--- src/rtl/imm_gen_pipe.sv ---
`default_nettype none
// ============================================================================
// Module      : imm_gen_pipe
// Description : Registered, flow-controlled RISC-V immediate generator.
//               Decodes the RV32I/RV64I immediate formats (I, S, B, U, J,
//               shift amount and, optionally, CSR zimm). Each immediate is
//               sign-extended to XLEN. The block also classifies the format
//               and flags unrecognised opcodes. It is one pipeline stage
//               with valid/ready handshakes on both sides. A one-entry skid
//               buffer lets in_ready be driven straight from a flop.
//
// Ports       : clk          - clock, rising edge
//               rst          - asynchronous active-high reset
//               in_valid     - upstream has an instruction
//               in_ready     - block can accept (registered)
//               in_instr     - 32-bit instruction word
//               in_tag       - sideband tag (typically the PC)
//               out_valid    - output register holds a result
//               out_ready    - downstream accepts
//               out_imm      - extended immediate, XLEN bits
//               out_fmt      - 0=R 1=I 2=S 3=B 4=U 5=J 6=SHAMT 7=CSR
//               out_illegal  - opcode not recognised
//               out_tag      - tag of the instruction on the output
//
// Parameters  : XLEN  - datapath width, 32 or 64
//               TAG_W - tag width
//
// Options     : IMM_GEN_ZICSR_EN - when defined, CSR immediate forms
//                                  (SYSTEM funct3 5/6/7) produce the zimm
//                                  field with format code 7.
//
// Revision    : 1.0 - initial release
// ============================================================================
module imm_gen_pipe #(
    parameter int XLEN  = 32,
    parameter int TAG_W = 32
) (
    input  logic             clk,
    input  logic             rst,
    input  logic             in_valid,
    output logic             in_ready,
    input  logic [31:0]      in_instr,
    input  logic [TAG_W-1:0] in_tag,
    output logic             out_valid,
    input  logic             out_ready,
    output logic [XLEN-1:0]  out_imm,
    output logic [2:0]       out_fmt,
    output logic             out_illegal,
    output logic [TAG_W-1:0] out_tag
);

    // ------------------------------------------------------------------
    // Opcodes and format codes
    // ------------------------------------------------------------------
    localparam logic [6:0] c_OPC_OP     = 7'b0110011;
    localparam logic [6:0] c_OPC_OP_IMM = 7'b0010011;
    localparam logic [6:0] c_OPC_LOAD   = 7'b0000011;
    localparam logic [6:0] c_OPC_JALR   = 7'b1100111;
    localparam logic [6:0] c_OPC_SYSTEM = 7'b1110011;
    localparam logic [6:0] c_OPC_STORE  = 7'b0100011;
    localparam logic [6:0] c_OPC_BRANCH = 7'b1100011;
    localparam logic [6:0] c_OPC_LUI    = 7'b0110111;
    localparam logic [6:0] c_OPC_AUIPC  = 7'b0010111;
    localparam logic [6:0] c_OPC_JAL    = 7'b1101111;

    localparam logic [2:0] c_FMT_R     = 3'd0;
    localparam logic [2:0] c_FMT_I     = 3'd1;
    localparam logic [2:0] c_FMT_S     = 3'd2;
    localparam logic [2:0] c_FMT_B     = 3'd3;
    localparam logic [2:0] c_FMT_U     = 3'd4;
    localparam logic [2:0] c_FMT_J     = 3'd5;
    localparam logic [2:0] c_FMT_SHAMT = 3'd6;
`ifdef IMM_GEN_ZICSR_EN
    localparam logic [2:0] c_FMT_CSR   = 3'd7;
`endif

    // ------------------------------------------------------------------
    // Field extraction and per-format immediates
    // ------------------------------------------------------------------
    logic [6:0]      w_opcode;
    logic [2:0]      w_funct3;
    logic [XLEN-1:0] w_imm_i;
    logic [XLEN-1:0] w_imm_s;
    logic [XLEN-1:0] w_imm_b;
    logic [XLEN-1:0] w_imm_u;
    logic [XLEN-1:0] w_imm_j;
    logic [XLEN-1:0] w_imm_shamt;

    assign w_opcode = in_instr[6:0];
    assign w_funct3 = in_instr[14:12];

    // Casting a signed operand to XLEN bits replicates its MSB, so each
    // format is sign-extended from its own top bit.
    assign w_imm_i = XLEN'($signed(in_instr[31:20]));
    assign w_imm_s = XLEN'($signed({in_instr[31:25], in_instr[11:7]}));
    assign w_imm_b = XLEN'($signed({in_instr[31], in_instr[7],
                                    in_instr[30:25], in_instr[11:8], 1'b0}));
    assign w_imm_u = XLEN'($signed({in_instr[31:12], 12'b0}));
    assign w_imm_j = XLEN'($signed({in_instr[31], in_instr[19:12],
                                    in_instr[20], in_instr[30:21], 1'b0}));

    // RV64 shifts take a 6-bit shift amount; RV32 shifts take 5 bits.
    generate
        if (XLEN == 64) begin : g_shamt_rv64
            assign w_imm_shamt = XLEN'(in_instr[25:20]);
        end else begin : g_shamt_rv32
            assign w_imm_shamt = XLEN'(in_instr[24:20]);
        end
    endgenerate

`ifdef IMM_GEN_ZICSR_EN
    logic [XLEN-1:0] w_imm_zimm;
    logic            w_is_csr_imm;

    assign w_imm_zimm   = XLEN'(in_instr[19:15]);
    // csrrwi / csrrsi / csrrci use funct3 5, 6 and 7.
    assign w_is_csr_imm = w_funct3[2] && (w_funct3[1:0] != 2'b00);
`endif

    // ------------------------------------------------------------------
    // Combinational decode of the word currently offered on the input
    // ------------------------------------------------------------------
    logic [XLEN-1:0] w_dec_imm;
    logic [2:0]      w_dec_fmt;
    logic            w_dec_illegal;

    always_comb begin
        w_dec_imm     = '0;
        w_dec_fmt     = c_FMT_R;
        w_dec_illegal = 1'b0;
        case (w_opcode)
            c_OPC_OP: begin
                w_dec_imm = '0;
                w_dec_fmt = c_FMT_R;
            end
            c_OPC_OP_IMM: begin
                if (w_funct3 == 3'd1 || w_funct3 == 3'd5) begin
                    w_dec_imm = w_imm_shamt;
                    w_dec_fmt = c_FMT_SHAMT;
                end else begin
                    w_dec_imm = w_imm_i;
                    w_dec_fmt = c_FMT_I;
                end
            end
            c_OPC_LOAD, c_OPC_JALR: begin
                w_dec_imm = w_imm_i;
                w_dec_fmt = c_FMT_I;
            end
            c_OPC_SYSTEM: begin
`ifdef IMM_GEN_ZICSR_EN
                if (w_is_csr_imm) begin
                    w_dec_imm = w_imm_zimm;
                    w_dec_fmt = c_FMT_CSR;
                end else begin
                    w_dec_imm = w_imm_i;
                    w_dec_fmt = c_FMT_I;
                end
`else
                w_dec_imm = w_imm_i;
                w_dec_fmt = c_FMT_I;
`endif
            end
            c_OPC_STORE: begin
                w_dec_imm = w_imm_s;
                w_dec_fmt = c_FMT_S;
            end
            c_OPC_BRANCH: begin
                w_dec_imm = w_imm_b;
                w_dec_fmt = c_FMT_B;
            end
            c_OPC_LUI, c_OPC_AUIPC: begin
                w_dec_imm = w_imm_u;
                w_dec_fmt = c_FMT_U;
            end
            c_OPC_JAL: begin
                w_dec_imm = w_imm_j;
                w_dec_fmt = c_FMT_J;
            end
            default: begin
                w_dec_illegal = 1'b1;
            end
        endcase
    end

    // ------------------------------------------------------------------
    // Pipeline storage: output register plus one-entry skid register
    // ------------------------------------------------------------------
    logic             r_in_ready;
    logic             r_out_valid;
    logic [XLEN-1:0]  r_out_imm;
    logic [2:0]       r_out_fmt;
    logic             r_out_illegal;
    logic [TAG_W-1:0] r_out_tag;

    logic             r_skid_valid;
    logic [XLEN-1:0]  r_skid_imm;
    logic [2:0]       r_skid_fmt;
    logic             r_skid_illegal;
    logic [TAG_W-1:0] r_skid_tag;

    logic w_accept;
    logic w_drain;
    logic w_out_load_dec;
    logic w_out_load_skid;
    logic w_skid_load;
    logic w_out_valid_nxt;
    logic w_skid_valid_nxt;

    assign w_accept = in_valid && r_in_ready;
    assign w_drain  = r_out_valid && out_ready;

    // in_ready is the registered inverse of skid occupancy, so an accept
    // can only happen while the skid register is empty.
    always_comb begin
        w_out_load_dec   = 1'b0;
        w_out_load_skid  = 1'b0;
        w_skid_load      = 1'b0;
        w_out_valid_nxt  = r_out_valid;
        w_skid_valid_nxt = r_skid_valid;
        if (r_skid_valid) begin
            if (w_drain) begin
                // Refill the output from the skid entry; the output stays valid.
                w_out_load_skid  = 1'b1;
                w_skid_valid_nxt = 1'b0;
            end
        end else if (w_accept) begin
            if (!r_out_valid || w_drain) begin
                w_out_load_dec  = 1'b1;
                w_out_valid_nxt = 1'b1;
            end else begin
                w_skid_load      = 1'b1;
                w_skid_valid_nxt = 1'b1;
            end
        end else if (w_drain) begin
            w_out_valid_nxt = 1'b0;
        end
    end

    always_ff @(posedge clk or posedge rst) begin
        if (rst) begin
            r_in_ready   <= 1'b0;
            r_out_valid  <= 1'b0;
            r_skid_valid <= 1'b0;
        end else begin
            r_in_ready   <= !w_skid_valid_nxt;
            r_out_valid  <= w_out_valid_nxt;
            r_skid_valid <= w_skid_valid_nxt;
        end
    end

    // Output payload changes only on a load, so it stays stable under stall.
    always_ff @(posedge clk or posedge rst) begin
        if (rst) begin
            r_out_imm     <= '0;
            r_out_fmt     <= '0;
            r_out_illegal <= 1'b0;
            r_out_tag     <= '0;
        end else if (w_out_load_skid) begin
            r_out_imm     <= r_skid_imm;
            r_out_fmt     <= r_skid_fmt;
            r_out_illegal <= r_skid_illegal;
            r_out_tag     <= r_skid_tag;
        end else if (w_out_load_dec) begin
            r_out_imm     <= w_dec_imm;
            r_out_fmt     <= w_dec_fmt;
            r_out_illegal <= w_dec_illegal;
            r_out_tag     <= in_tag;
        end
    end

    always_ff @(posedge clk or posedge rst) begin
        if (rst) begin
            r_skid_imm     <= '0;
            r_skid_fmt     <= '0;
            r_skid_illegal <= 1'b0;
            r_skid_tag     <= '0;
        end else if (w_skid_load) begin
            r_skid_imm     <= w_dec_imm;
            r_skid_fmt     <= w_dec_fmt;
            r_skid_illegal <= w_dec_illegal;
            r_skid_tag     <= in_tag;
        end
    end

    assign in_ready    = r_in_ready;
    assign out_valid   = r_out_valid;
    assign out_imm     = r_out_imm;
    assign out_fmt     = r_out_fmt;
    assign out_illegal = r_out_illegal;
    assign out_tag     = r_out_tag;

endmodule
`default_nettype wire

--- config.mk ---
export PLATFORM = asap7
export DESIGN_NAME = imm_gen_pipe
export DESIGN_NICKNAME = d
export VERILOG_FILES = /design/src/rtl/imm_gen_pipe.sv
export SDC_FILE = /design/constraint.sdc
export NUM_CORES = 1
export LEC_CHECK = 0
export BUFFER_PORTS_ARGS = -buffer_cell BUFx2_ASAP7_75t_R
export CORE_UTILIZATION = 50
export CORNER = TC
export DETAILED_ROUTE_END_ITERATION = 10
export GPL_ROUTABILITY_DRIVEN = 0
export PLACE_DENSITY = 0.87
export SLEW_MARGIN = 20
export SYNTH_ARGS = -nofsm -noshare
export SYNTH_HDL_FRONTEND = slang
export SYNTH_SLANG_ARGS = --single-unit
--- constraint.sdc ---
# times in ps, capacitances in fF
create_clock -name clk -period 340 [get_ports clk]
set_input_delay 0 -clock clk [delete_from_list [all_inputs] [get_ports clk]]
set_output_delay 0 -clock clk [all_outputs]
set_load 10 [all_outputs]
==> impl_metrics.ini <==
[sta]
rsz0062_at_grt = no
min_period_over_period_pct = 97.7
fin_skew_ps = 5.51
finalHoldViolations = 0
tns_ps = 0
min_period_ps = 332
worst_slew_pin_slew_ps = 215
holdWs_ps = 1.11
setup_viol = 0
fmax_mhz = 3010
slew_headroom_pct = 32.7
finalMaxSlewViolations = 0

[synth]
synth_area_um2 = 108
ys_ff_latch = 139
synth_seq_area_share_pct = 48.7
syn-mean-instance-area_um2 = 0.153
synth_flop_cell = DFFASRHQNx1
synth_async_sr_flop_share_pct = 100
synth_cells = 705
yosysWarnings = 1
synth.distinct_cells = 38

[setup_path]
cp.arrival_ps = 396
slowest_stage = DFFASRHQNx1
reg2reg_slack_ps = 8
critPathCaptureType = flop
critPathTopFamily = compound AO/OA/AOI/OAI gates
worstSetupStartpointType = flop
cp_cell_sequence = NOR2x1 -> AO31x2 -> AND2x6 -> OA222x2
crit_fanout = 50
worstPathRequired_ps = 403
crit_buf_inv = 0
crit_type = reg2reg
critPathMaxStageDelay_ps = 87

[clocking]
cts_tree = built
cts_root_buf = BUFx4
cts_buffers = 17
cts_buffer_depth = 2
numClockSinks = 139
h-tree-depth = 4
clk_pin_slew_ps = 17
clock_latency_ps = 84
cts_setup_buffers = 0

[drt]
num_vias = 9293
drc_errors = 0
avgRoutedWirePerCell_um = 2.14
ant_nets = 0
wirelength_um = 2820
vias_per_cell = 7.04
drt_iter0_markers = 244
drt_first_pass_iters = 4

[power]
pwr_density_cell_nw_per_um2 = 19100
ir_drop_uv = 7900
p_leak_nw = 111
power_mw = 2.80

[layout]
layout.nets = 1267
design_area_um2 = 147
final_layout_size_suffix_gt1_share_pct = 51.7
antenna_cells = 0
fin_util_pct = 68.9
area_delta_synth_final_pct = 36.0

[global_route]
grt_pass1_vias = 8558
grt_pass1_wl_um = 4420
grt_max_degree = 94
grt_usage_pct = 12.2
overflow = 0

[floorplan]
io_pins = 138
start_util_pct = 50.7
core-area_um2 = 213
rows = 54
die_x_um = 16.7
die-area_um2 = 279
fp.dieH_um = 16.7

[flow_run]
cap_violations = 0

[place]
portBuffers = 137
hpwl_um = 1620
post_dp_cell_area_um2 = 124

[hold_path]
min_path_type = in2reg

[outcome]
status = complete, no violations
## logic make-up (layout without fill, tap and decap cells)
group / count (synthesis) / after routing / share of synthesized area (%)
xor+xnor: 1 / 1 / 0.148
simple gates: 190 / 190 / 16.1
flops: 139 / 139 / 48.7
compound gates: 210 / 210 / 26.3
buf+inv: 164 / 533 / 8.68
other cells: 1 / 139 / 0.0404
## tightest hold or removal path, cell delays in order
cell    delay, ps
BUFx2          15
BUFx2          18
BUFx2          20
AO21x1         23
OA21x2         24
## stage by stage
stage | instances | setup slack, ps
after floorplan | 843 | 56.8
after global placement | 1051 | 15.1
after detailed placement | 1051 | 9.71
after CTS | 1302 | 7.65
after global routing | 1320 | 3.07
final | 1320 | 7.92
## placed cells by master (no fill, tap or decap), types with 20 or more instances in the layout
| master | synthesis | routed |
|---|---|---|
| NAND2x1 | 35 | 35 |
| OAI22x1 | 36 | 36 |
| OR2x2 | 46 | 46 |
| AND2x2 | 27 | 27 |
| INVx1 | 109 | 108 |
| BUFx2 | 37 | 374 |
| OA21x2 | 43 | 43 |
| OA222x2 | 32 | 32 |
| TIEHIx1 | 1 | 139 |
| DFFASRHQNx1 | 139 | 139 |
| BUFx10 | 0 | 20 |
| AO21x1 | 48 | 48 |
| OA31x2 | 23 | 23 |
| AND3x1 | 21 | 21 |
## state kept, by name, indices dropped and copies added, names as in the netlist
register and cells:
in_ready 1, out_fmt 3, out_illegal 1, out_imm 32, out_tag 32, out_valid 1, r_skid_fmt 3, r_skid_illegal 1
r_skid_imm 32, r_skid_tag 32, r_skid_valid 1
## report_power, final
group          total (mW)  internal (mW)  switching, mW
clock network       0.477          0.268          0.209
logic                1.38          0.547          0.836
registers           0.942          0.799          0.143
## area by class of cell
class / count / area (µm²)
fillers: 877 / 66.3
inverters: 111 / 4.93
clock buffers: 21 / 4.16
flip-flops and latches: 139 / 52.7
tie cells: 139 / 6.08
clock inverters: 11 / 1.20
well taps: 108 / 3.15
multi-input cells: 401 / 46.1
repair buffers: 390 / 28.8
## cells in the mapped netlist, types with 3 or more instances
cell type | count | area, µm²
OR3x1 | 17 | 1.49
AND3x1 | 21 | 1.84
BUFx2 | 37 | 2.70
NAND2x1 | 35 | 3.06
DFFASRHQNx1 | 139 | 52.7
OA211x2 | 8 | 0.933
BUFx6f | 3 | 0.437
OA22x2 | 8 | 1.17
OAI22x1 | 36 | 5.25
OA31x2 | 23 | 5.03
NOR2x1 | 14 | 1.22
AO211x2 | 3 | 0.700
INVx1 | 109 | 4.77
OR3x2 | 3 | 0.306
OR5x1 | 9 | 1.05
OR4x1 | 5 | 0.510
AO21x1 | 48 | 4.20
BUFx3 | 10 | 0.875
AND4x1 | 5 | 0.510
OA21x2 | 43 | 4.39
OR2x2 | 46 | 4.02
AND2x2 | 27 | 2.36
OA222x2 | 32 | 5.60
AND5x1 | 3 | 0.350
AO32x1 | 4 | 0.467
## layer usage
metal	routed length, µm	up-vias	global-route usage, %
M7	0	-	0
M6	0	0	0
M5	88	0	3.24
M4	370	122	2.81
M3	1480	909	26.0
M2	880	4959	27.3
M1	-	3303	-
## repair_timing
item                       CTS  global route
setup endpoints to repair    0            32
hold buffers               219            18
hold endpoints to repair   185            32
gates resized for setup      0             1
## path summary, 6_finish.rpt
check	startpoint	endpoint	depth (start not counted)
worst min-delay path	in_instr[20]	r_skid_imm[0]	5
worst max register to register	out_valid	out_tag[13]	4
worst max-delay path	out_valid	out_tag[13]	4
min in group asynchronous	rst	r_skid_imm[9]	7
max in group asynchronous	rst	out_fmt[0]	7
worst min register to register	r_skid_tag[9]	out_tag[9]	2
(Power assumes the default switching activity.)
